File: config.mk
export PLATFORM = asap7
export DESIGN_NAME = dsp_spi_link
export DESIGN_NICKNAME = d
export VERILOG_FILES = /design/src/rtl/dsp_spi_link.sv
export SDC_FILE = /design/constraint.sdc
export NUM_CORES = 1
export LEC_CHECK = 0
export ABC_CLOCK_PERIOD_IN_PS = 635
export BUFFER_PORTS_ARGS = -buffer_cell BUFx2_ASAP7_75t_R
export CORE_ASPECT_RATIO = 0.75
export CORE_MARGIN = 1
export CORE_UTILIZATION = 59
export CORNER = WC
export DETAILED_ROUTE_END_ITERATION = 8
export PLACE_DENSITY = 0.78
export RECOVER_POWER = 25
export SYNTH_ARGS = -nofsm -noshare
export SYNTH_HDL_FRONTEND = slang
export SYNTH_SLANG_ARGS = --single-unit
File: constraint.sdc
# times in ps, capacitances in fF
create_clock -name clk_in -period 635 [get_ports clk_in]
set_clock_uncertainty 5 [all_clocks]
set_input_delay 0 -clock clk_in [delete_from_list [all_inputs] [get_ports clk_in]]
set_output_delay 0 -clock clk_in [all_outputs]
set_load 2 [all_outputs]
File: src/rtl/dsp_spi_link.sv
// dsp_spi_link: SPI slave (mode 0, MSB first) that lets the DSP trigger an
// encoder read and shift out a coherent snapshot of the latest decoded frame.
//
// Ports:
//   clk_in         system clock (30 MHz)
//   sys_rst        synchronous active-high reset
//   rx_data        latest decoded encoder data (64 bits)
//   time_interval  interval value accompanying rx_data
//   read_begin     one-cycle pulse requesting a new encoder read
//   spi_cs_n       DSP chip select, active low, asynchronous
//   spi_sck        DSP SPI clock, asynchronous
//   spi_mosi       DSP -> FPGA serial data
//   spi_miso       FPGA -> DSP serial data
//   spi_miso_oe    pad enable for spi_miso, high while CS is active
//   frame_done     one-cycle pulse after the last data bit has been shifted
//   cmd_err_cnt    saturating count of unknown command bytes
module dsp_spi_link #(
    parameter logic [7:0]  CMD_READ_BEGIN = 8'h01,
    parameter logic [7:0]  CMD_READ_DATA  = 8'h02,
    parameter int unsigned SYNC_STAGES    = 2
) (
    input  logic        clk_in,
    input  logic        sys_rst,
    input  logic [63:0] rx_data,
    input  logic [7:0]  time_interval,
    output logic        read_begin,
    input  logic        spi_cs_n,
    input  logic        spi_sck,
    input  logic        spi_mosi,
    output logic        spi_miso,
    output logic        spi_miso_oe,
    output logic        frame_done,
    output logic [7:0]  cmd_err_cnt
);

    typedef enum logic [1:0] {StIdle, StCmd, StData, StIgnore} state_e;

    logic [SYNC_STAGES-1:0] cs_sync;
    logic [SYNC_STAGES-1:0] sck_sync;
    logic [SYNC_STAGES-1:0] mosi_sync;
    logic                   cs_dly;
    logic                   sck_dly;

    logic cs_s, sck_s, mosi_s;
    logic rise_sck, fall_sck, fall_cs, rise_cs;

    state_e      state;
    logic [7:0]  cmd_sr;
    logic [7:0]  cmd_next;
    logic [79:0] shadow;
    logic [6:0]  bit_cnt;
    logic [7:0]  chk;

    // Input synchronisers plus one delay flop for edge detection.
    always_ff @(posedge clk_in) begin
        if (sys_rst) begin
            cs_sync   <= '1;
            sck_sync  <= '0;
            mosi_sync <= '0;
            cs_dly    <= 1'b1;
            sck_dly   <= 1'b0;
        end else begin
            cs_sync   <= {cs_sync[SYNC_STAGES-2:0], spi_cs_n};
            sck_sync  <= {sck_sync[SYNC_STAGES-2:0], spi_sck};
            mosi_sync <= {mosi_sync[SYNC_STAGES-2:0], spi_mosi};
            cs_dly    <= cs_sync[SYNC_STAGES-1];
            sck_dly   <= sck_sync[SYNC_STAGES-1];
        end
    end

    assign cs_s   = cs_sync[SYNC_STAGES-1];
    assign sck_s  = sck_sync[SYNC_STAGES-1];
    assign mosi_s = mosi_sync[SYNC_STAGES-1];

    // SCK edges only count while the synchronised select is active.
    assign rise_sck = ~cs_s & sck_s & ~sck_dly;
    assign fall_sck = ~cs_s & ~sck_s & sck_dly;
    assign fall_cs  = ~cs_s & cs_dly;
    assign rise_cs  = cs_s & ~cs_dly;

    assign cmd_next = {cmd_sr[6:0], mosi_s};

    always_comb begin
        chk = time_interval;
        for (int i = 0; i < 8; i++) begin
            chk = chk ^ rx_data[8*i +: 8];
        end
    end

    always_ff @(posedge clk_in) begin
        if (sys_rst) begin
            state       <= StIdle;
            read_begin  <= 1'b0;
            frame_done  <= 1'b0;
            spi_miso    <= 1'b0;
            spi_miso_oe <= 1'b0;
            cmd_err_cnt <= 8'd0;
            cmd_sr      <= 8'd0;
            shadow      <= 80'd0;
            bit_cnt     <= 7'd0;
        end else begin
            read_begin  <= 1'b0;
            frame_done  <= 1'b0;
            spi_miso_oe <= ~cs_s;
            // Deselect overrides everything, including a completing command byte.
            if (rise_cs) begin
                state    <= StIdle;
                spi_miso <= 1'b0;
                bit_cnt  <= 7'd0;
            end else begin
                case (state)
                    StIdle: begin
                        spi_miso <= 1'b0;
                        if (fall_cs) begin
                            state   <= StCmd;
                            bit_cnt <= 7'd0;
                        end
                    end
                    StCmd: begin
                        spi_miso <= 1'b0;
                        if (rise_sck) begin
                            cmd_sr  <= cmd_next;
                            bit_cnt <= bit_cnt + 7'd1;
                            if (bit_cnt == 7'd7) begin
                                if (cmd_next == CMD_READ_BEGIN) begin
                                    read_begin <= 1'b1;
                                    state      <= StIgnore;
                                end else if (cmd_next == CMD_READ_DATA) begin
                                    shadow  <= {rx_data, time_interval, chk};
                                    bit_cnt <= 7'd0;
                                    state   <= StData;
                                end else begin
                                    if (cmd_err_cnt != 8'hFF) begin
                                        cmd_err_cnt <= cmd_err_cnt + 8'd1;
                                    end
                                    state <= StIgnore;
                                end
                            end
                        end
                    end
                    StData: begin
                        if (fall_sck) begin
                            if (bit_cnt == 7'd80) begin
                                spi_miso   <= 1'b0;
                                frame_done <= 1'b1;
                                state      <= StIgnore;
                            end else begin
                                spi_miso <= shadow[79];
                                shadow   <= {shadow[78:0], 1'b0};
                                bit_cnt  <= bit_cnt + 7'd1;
                            end
                        end
                    end
                    StIgnore: begin
                        spi_miso <= 1'b0;
                    end
                    default: begin
                        state    <= StIdle;
                        spi_miso <= 1'b0;
                    end
                endcase
            end
        end
    end

endmodule
==> results of run 1 <==
-- per-stage QoR --
step | power, W | util | worst slack, ps | std cells | cell area [um^2]
finish | 0.000459 | 0.804 | 32.9 | 1036 | 122
global route | 0.000469 | 0.804 | 26.8 | 1036 | 122
CTS | 0.000449 | 0.755 | 56.4 | 935 | 114
detailed placement | 0.000238 | 0.642 | 102 | 744 | 97.1
global placement | 0.000237 | 0.642 | 107 | 744 | 97.1
floorplan | 0.000225 | - | 151 | 628 | 91.9
-- area by class of cell --
cell class	instances	area (um^2)	share of cell area
multi-input combinational	423	52.3	0.430
sequential	116	33.8	0.278
timing repair buffer	359	26.4	0.217
clock buffer	28	5.28	0.0434
tap	78	2.27	0.0187
inverter	28	1.22	0.0101
clock inverter	4	0.292	0.00240
-- repair_timing --
action,in CTS,in global routing
hold buffers,159,101
hold endpoints to repair,81,63
setup endpoints to repair,0,0
-- placed cells by master, fill, tap and decap left out, types with 2 or more instances in the layout --
cell type / count
NOR2x1: 18
OR2x2: 5
BUFx3: 4
BUFx2: 353
INVx1: 28
AOI211x1: 72
AOI21x1: 3
AND4x1: 7
AO221x1: 8
BUFx10: 20
INVx3: 4
OR5x1: 3
OR3x1: 6
OAI21x1: 8
OR4x1: 8
BUFx5: 2
XNOR2x2: 53
AND3x1: 17
DFFHQNx1: 116
AND2x2: 10
OA21x2: 13
NAND2x1: 84
AO21x1: 5
XOR2x2: 13
OA211x2: 83
XNOR2x1: 2
BUFx4f: 5
-- routing by layer --
layer | part of all wire | vias to the layer above
M4 | 0.11 | 80
M3 | 0.50 | 526
M1 | - | 2867
M2 | 0.35 | 3967
M6 | 0 | 0
M5 | 0.035 | 0
M7 | 0 | -
-- cells by family (layout without fill, tap and decap cells) --
logic type | count (synthesis) | in the layout | synth area share
AO/OA/AOI/OAI | 193 | 193 | 0.290
XOR/XNOR | 68 | 68 | 0.119
buffers and inverters | 89 | 419 | 0.0631
AND/OR/NAND/NOR | 162 | 162 | 0.160
flip-flops | 116 | 116 | 0.368
-- path summary, 6_finish.rpt --
check	from	to	slack, ps	cells past startpoint
worst min register to register	cs_sync[0]	cs_sync[1]	64	1
worst min-delay path	rx_data[49]	shadow[65]	4	6
worst max-delay path	cmd_sr[1]	shadow[11]	33	8
worst max register to register	cmd_sr[1]	shadow[11]	33	8
-- flip-flops by register name, indices dropped and copies added, names as in the netlist --
signal	count
cs_sync	2
state	2
cs_dly	1
sck_sync	2
mosi_sync	2
spi_miso	1
cmd_sr	7
spi_miso_oe	1
cmd_err_cnt	8
bit_cnt	7
frame_done	1
shadow	80
read_begin	1
sck_dly	1
-- critical path, stage by stage, from the launching register on --
cell      delay [ps]
DFFHQNx1          94
AND4x1            65
AND3x1            56
AO221x1           58
NOR3x1            34
BUFx3             80
OA211x2           99
AOI211x1          27
BUFx2             43
-- power by group --
group	switching [W]	leakage (nW)	total (W)	internal (W)
Combinational	0.0000317	1150	0.0000808	0.0000480
Sequential	0.00000114	294	0.000174	0.000172
Clock	0.0000710	111	0.000205	0.000134
==> results.txt, run 1 <==
global routing usage on M3: 0.228
Initial Util: 0.608
WP data arrival: 698 ps
Final Hold Vio Count: 0
# nets final: 1,022
ratio of cells with drive above 1 in the final layout: 0.595
Die ar.: 210 um^2
Post-synth top cells: DFFHQNx1 (116), NAND2x1 (84), OA211x2 (83), AOI211x1 (72), BUFx2 (57)
top-count cell post-synth: DFFHQNx1
CTS root buf: BUFx4
sequential area share after synthesis: 0.368
GPL Wtd Cong: 0.565
Static Leak: 1560 nW
CTS tree: done
WL final: 2170 um
Overall Global Routing Usage: 0.116
GR peak layer: M2
Clock Latency Late Sink: 123 ps
hold slack: 4.16 ps
FMAX: 1660 MHz
RSZ-0062 raised after global routing: false
Max-Cap Viols: 0
DIE WIDTH: 16.4 um
port bufs: 88
leading area contributor after synthesis: DFFHQNx1
core area: 151 um^2
Mapped Area: 91.9 um^2
vias in the first global route: 6,534
ranking of synthesized cells by area: DFFHQNx1 (37%), AOI211x1 (14%), OA211x2 (11%)
critical path class: reg2reg
worst slew pin tran: 308 ps
CTS H-Tree Depth: 4
drt initial violations: 204
postcts setup bufs: 0
fin crit period: 602 ps
Sink Count: 116
Req. time, crit path: 731 ps
PD cells: 3780 nW/um^2
first drt pass iteration count: 4
crit share post-route: 0.948
area share of the largest cell type after synthesis: 0.368
Layout fillers: 594
ys async rst share: 0
synthesized area per cell: 0.146 um^2
status: finished clean
Rows: 39
WL M3: 1090 um
post-DP HPWL: 1210 um
Via Count: 7,440
post-cts sizing count: 0
Die Y: 12.8 um
gr ovfl total: 0
Remaining DRCs: 0
M4 wire length: 238 um
number of diodes: 0
count of different cell masters after synthesis: 30
final setup vio count: 0
Rel. slew slack: 0.0374
Final Slew Violations: 0
Area Overhead vs Synth: 32.3%
clock buffer count from CTS: 17
Critical Path End Type: flop
Yosys reg bits: 116
HP Class: in2reg
clk slew on worst S/H paths: 21 ps
maximum vdd drop: 1.82 mV
M2 WL: 760 um
first-pass GRT wire length: 3120 um
per-cell routed wire length: 2.09 um
ANT nets after route: 0
pin count of the biggest net entering global routing: 59
Synth Flop Type: DFFHQNx1
GR Util M4: 0.0388
Ys Warns: 1
M2 usage: 0.267
Syn Inst Count: 628
crit start category: flop
Critical Path Fanout Max: 58
clk buf depth: 2
setup TNS: 0 ps
Ports: 89
Post-Syn Nets: 705
via-per-instance ratio: 7.18
Power figures use the tool's default switching activity.
==> inputs of run 2 (changes only) <==
Settings changed: ABC_AREA set to 1, CORE_ASPECT_RATIO 0.75 to 0.5, CORE_UTILIZATION 59 to 60, PLACE_DENSITY 0.78 to 0.79.
==> results.txt, run 2 <==
drt initial violations: 207 (+1.5%)
WL M3: 1020 um (-6.9%)
status: complete, but fails checks
per-cell routed wire length: 1.78 um (-15%)
maximum vdd drop: 3.52 mV (+93%)
Ports: 89 (unchanged)
top-count cell post-synth: OA21x2
Rel. slew slack: -0.519 (-0.556)
fin crit period: 576 ps (-26.4 ps)
register area: 33.8 um^2 (unchanged)
Die ar.: 241 um^2 (+15%)
multi-input combinational cell area: 64.1 um^2 (+23%)
WP data arrival: 683 ps (-15 ps)
Ys Warns: 1 (unchanged)
Static Leak: 1550 nW (-0.27%)
Post-Syn Nets: 966 (+37%)
port bufs: 88 (unchanged)
synthesized area per cell: 0.121 um^2 (-17%)
Rows: 34 (-13%)
critical path class: reg2reg
Post-Place Cells: 1,005 (+35%)
clk buf depth: 2 (unchanged)
max reg flops: 80 (unchanged)
via-per-instance ratio: 6.65 (-7.4%)
crit start category: flop
Layout fillers: 838 (+41%)
Mapped Area: 108 um^2 (+17%)
count of different cell masters after synthesis: 26 (-13%)
Critical Path End Type: flop
Crit path max-delay family: simple AND/OR/NAND/NOR gates
critical path's slowest cell: DFFHQNx1
clk slew on worst S/H paths: 23 ps (+2 ps)
ratio of cells with drive above 1 in the final layout: 0.455 (-0.140)
Synth Flop Type: DFFHQNx1
sequential area share after synthesis: 0.313 (-0.0548)
ranking of synthesized cells by area: DFFHQNx1 (31%), OA21x2 (14%), AOI21x1 (14%)
Yosys reg bits: 116 (unchanged)
ys async rst share: 0 (unchanged)
Largest regs: shadow (80), cmd_err_cnt (8)
area share of the largest cell type after synthesis: 0.313 (-0.0548)
gr ovfl total: 0 (unchanged)
failing checks: slew limit
leading area contributor after synthesis: DFFHQNx1
HP Class: in2reg
PD cells: 6620 nW/um^2 (+75%)
setup TNS: 0 ps (unchanged)
Largest Register: shadow
most frequent cells in the layout: BUFx2 (255), OA21x2 (146), INVx1 (138)
ANT nets after route: 0 (unchanged)
Post-synth top cells: OA21x2 (146), INVx1 (136), NAND2x1 (128), AOI21x1 (125), DFFHQNx1 (116)
DIE WIDTH: 21.0 um (+28%)
FMAX: 1740 MHz (+4.6%)
CTS tree: done
Max-Cap Viols: 0 (unchanged)
pre-CTS setup slack: 116 ps (+13.7 ps)
first-pass GRT wire length: 3520 um (+13%)
WL final: 2130 um (-1.7%)
Overall Global Routing Usage: 0.111 (-0.00454)
post-DP HPWL: 1400 um (+16%)
Critical Path Fanout Max: 63 (+8.6%)
Final Hold Vio Count: 0 (unchanged)
core area: 174 um^2 (+15%)
hold slack: 3.33 ps (-0.826 ps)
post-layout util: 0.757 (-0.0470)
crit share post-route: 0.907 (-0.0415)
GPL Wtd Cong: 0.546 (-3.3%)
CP Buf/Inv Count: 3 (+1)
Via Count: 7,983 (+7.3%)
clock buffer count from CTS: 17 (unchanged)
Req. time, crit path: 742 ps (+11 ps)
final setup vio count: 0 (unchanged)
delay of the slowest critical-path stage: 94 ps (-5 ps)
Final Slew Violations: 52 (+52)
Initial Util: 0.622 (+0.0147)
fin cells: 1,201 (+16%)
most common cell after layout, fill and taps aside: BUFx2
Die Y: 11.5 um (-10%)
Area Overhead vs Synth: 21.6%
worst slew pin tran: 486 ps (+178 ps)
CTS root buf: BUFx4
crit-path cells: INVx1 -> NAND2x1 -> INVx2 -> NAND3x1 -> NAND3x2 -> NOR2x2 -> BUFx6f -> AOI21x1 -> OA21x2
CTS H-Tree Depth: 4 (unchanged)
vias in the first global route: 7,608 (+16%)
Clock Latency Late Sink: 123 ps (about the same)
# nets final: 1,197 (+17%)
Syn Inst Count: 889 (+42%)
setup ws final: 59.3 ps (+26.4 ps)
Sink Count: 116 (unchanged)
first drt pass iteration count: 4 (unchanged)
number of diodes: 0 (unchanged)
Remaining DRCs: 0 (unchanged)
RSZ-0062 raised after global routing: false
M2 WL: 837 um (+10%)
pin count of the biggest net entering global routing: 97 (+64%)
M4 wire length: 194 um (-18%)
run 2: changes by cell type in the layout (fill, tap and decap cells not counted), sizes merged, moves of 13 or more:
| cell | delta |
|---|---|
| AOI211 | -72 |
| OA211 | -83 |
| NAND2 | +46 |
| NOR2 | +13 |
| AOI21 | +122 |
| OAI21 | +29 |
| BUF | -105 |
| XOR2 | +28 |
| OA21 | +133 |
| XNOR2 | -36 |
| AND3 | -14 |
| NOR3 | +13 |
| INV | +119 |
run 2: kinds of logic after synthesis:
group                  share of synthesized area
AND/OR/NAND/NOR                            0.182
flip-flops                                 0.313
buffers and inverters                     0.0924
XOR/XNOR                                  0.0891
AO/OA/AOI/OAI                              0.323
run 2: path summary, 6_finish.rpt:
check         startpoint          end  slack (ps)  cells past startpoint
max             state[1]   shadow[35]          59                      9
min          rx_data[40]    shadow[0]           3                      6
min reg2reg  sck_sync[0]  sck_sync[1]          63                      1
max reg2reg     state[1]   shadow[35]          59                      9
run 2: stage by stage:
stage | power (W) | cell area [um^2]
floorplan | 0.000609 | 108
global placement | 0.000634 | 114
detailed placement | 0.000637 | 114
CTS | 0.000865 | 132
global route | 0.000896 | 131
finish | 0.000870 | 131
run 2: worst min-delay path: cells and delay by family:
family / cells / cell delay [ps]
and+or+nand+nor: 1 / 16
AOI/OAI and AO/OA: 1 / 14
xor gates and xnor gates: 2 / 75
buffers and inverters: 2 / 46
run 2: per-layer routing:
layer / part of all wire / global-route usage
M4: 0.091 / 0.0324
M7: 0 / 0
M5: 0.038 / 0.0338
M6: 0 / 0
M2: 0.39 / 0.264
M3: 0.48 / 0.214
run 2: area by class of cell:
class	count	area share
repair buffers	260	0.147
clock inverters	10	0.00744
inverters	141	0.0473
clock buffers	22	0.0374
flip-flops and latches	116	0.258
well taps	68	0.0151
multi-input cells	584	0.488
run 2: what timing repair did:
action | 4_1_cts | 5_1_grt
setup buffers | 0 | 0
hold endpoints to repair | 99 | 0
hold buffers | 164 | 0
run 2: power by group:
part,internal [W],switching [W]
logic,0.000164,0.000205
clock network,0.000136,0.0000818
registers,0.000256,0.0000246
==> inputs of run 3 (changes only) <==
Settings changed: CELL_PAD_IN_SITES_DETAIL_PLACEMENT set to 0, CELL_PAD_IN_SITES_GLOBAL_PLACEMENT set to 1, CORE_UTILIZATION 60 to 47, PLACE_DENSITY 0.79 to 0.78, RECOVER_POWER 25 to 100.
==> results.txt, run 3 (synthesized netlist as in run 2, its figures left out) <==
FMAX: 1730 MHz (-0.13%)
Overall Global Routing Usage: 0.0899 (-0.0214)
Rel. slew slack: -0.481 (+0.0382)
core area: 225 um^2 (+30%)
delay of the slowest critical-path stage: 156 ps (+62 ps)
fin crit period: 576 ps (+0.740 ps)
DIE WIDTH: 23.4 um (+12%)
per-cell routed wire length: 1.79 um (+0.94%)
Final Hold Vio Count: 0 (unchanged)
PD cells: 6890 nW/um^2 (+4.1%)
Rows: 39 (+15%)
crit share post-route: 0.908 (+0.00117)
drt initial violations: 84 (-59%)
Clock Latency Late Sink: 114 ps (-9 ps)
vias in the first global route: 7,425 (-2.4%)
CTS H-Tree Depth: 4 (unchanged)
Critical Path Fanout Max: 86 (+37%)
Static Leak: 1550 nW (about the same)
first drt pass iteration count: 4 (unchanged)
cell repeated most along the worst path: OA21x2
multi-input combinational cell area: 64.2 um^2 (about the same)
RSZ-0062 raised after global routing: false
most common cell after layout, fill and taps aside: BUFx2
clk slew on worst S/H paths: 17 ps (-6 ps)
critical path's slowest cell: BUFx3
Area Overhead vs Synth: 21.2%
port bufs: 88 (unchanged)
Design Power: 0.000902 W (+3.7%)
gr ovfl total: 0 (unchanged)
setup TNS: 0 ps (unchanged)
CTS root buf: BUFx8
status: complete, but fails checks
Ports: 89 (unchanged)
WP data arrival: 673 ps (-10 ps)
Final Slew Violations: 131 (+150%)
number of diodes: 0 (unchanged)
CP Buf/Inv Count: 2 (-1)
first-pass GRT wire length: 3460 um (-1.8%)
pin count of the biggest net entering global routing: 87 (-10%)
post-cts sizing count: 0
failing checks: slew limit
WL final: 2130 um (-0.23%)
worst slew pin tran: 474 ps (-12.2 ps)
clock buffer count from CTS: 17 (unchanged)
M2 WL: 926 um (+11%)
# nets final: 1,174 (-1.9%)
crit start category: flop
Max-Cap Viols: 0 (unchanged)
ANT nets after route: 0 (unchanged)
post-DP HPWL: 1470 um (+5.1%)
CTS tree: done
GPL Wtd Cong: 0.558 (+2.1%)
Remaining DRCs: 0 (unchanged)
Die ar.: 298 um^2 (+24%)
max reg flops: 80 (unchanged)
final setup vio count: 0 (unchanged)
Crit path max-delay family: buffers and inverters
crit-path cells: INVx1 -> NAND2x2 -> BUFx3 -> OA21x2 -> AOI21x1 -> OA21x2
register area: 33.8 um^2 (unchanged)
Critical Path End Type: flop
Req. time, crit path: 732 ps (-10 ps)
Die Y: 12.7 um (+11%)
maximum vdd drop: 3.43 mV (-2.5%)
Largest regs: shadow (80), cmd_err_cnt (8)
M4 wire length: 129 um (-34%)
HP Class: in2reg
critical path class: reg2reg
Via Count: 7,751 (-2.9%)
via-per-instance ratio: 6.53 (-1.8%)
Initial Util: 0.479 (-0.143)
Layout fillers: 1,233 (+47%)
Largest Register: shadow
most frequent cells in the layout: BUFx2 (235), OA21x2 (146), INVx1 (140)
clk buf depth: 2 (unchanged)
ratio of cells with drive above 1 in the final layout: 0.443 (-0.0127)
Sink Count: 116 (unchanged)
WL M3: 996 um (-2.2%)
run 3: worst min-delay path, stage by stage:
cell and delay, ps:
BUFx2 24, BUFx2 32, NAND2x1 19, OA21x2 28, AOI21x1 13, OA21x2 24
run 3: repair_timing:
action / in CTS / in global routing
hold buffers: 135 / 5
setup buffers: 0 / 0
hold endpoints to repair: 97 / 5
run 3: metrics by stage:
| step | cell area, um^2 | hold slack (ps) | setup WS, ps | cells | util |
|---|---|---|---|---|---|
| 5_1_grt | 131 | 0.215 | 42.8 | 1187 | 0.581 |
| 6_report | 131 | 0.330 | 58.5 | 1187 | 0.581 |
| 4_1_cts | 131 | 0.0831 | 96.1 | 1182 | 0.580 |
| 3_3_place_gp | 114 | 32.2 | 107 | 1016 | 0.506 |
| 2_1_floorplan | 108 | 5.98 | 148 | 889 | - |
| 3_5_place_dp | 114 | 32.6 | 94.6 | 1016 | 0.506 |
run 3: final cells by class:
| cell class | count | area share |
|---|---|---|
| multi-input combinational | 584 | 0.490 |
| sequential | 116 | 0.258 |
| timing repair buffer | 237 | 0.134 |
| clock buffer | 30 | 0.0521 |
| inverter | 141 | 0.0472 |
| tap | 78 | 0.0174 |
| clock inverter | 1 | 0.000557 |
run 3: report_power, final:
group          total [W]  internal, W  switching, W
Sequential      0.000281     0.000257     0.0000235
Clock           0.000251     0.000172     0.0000793
Combinational   0.000370     0.000165      0.000204
run 3: worst paths after layout:
check                    from  depth (start not counted)     endpoint  slack, ps
setup / recovery     state[1]                          6   shadow[40]         59
hold / removal    rx_data[27]                          6   shadow[43]        0.3
setup reg to reg     state[1]                          6   shadow[40]         59
hold reg to reg   sck_sync[0]                          1  sck_sync[1]         65
run 3: metal layers:
| metal | part of all wire | vias up | global-route usage |
|---|---|---|---|
| M1 | - | 3261 | - |
| M2 | 0.44 | 4151 | 0.213 |
| M3 | 0.47 | 262 | 0.172 |
| M4 | 0.061 | 77 | 0.0276 |
| M5 | 0.035 | 0 | 0.0285 |
| M6 | 0 | 0 | 0 |
| M7 | 0 | - | 0 |
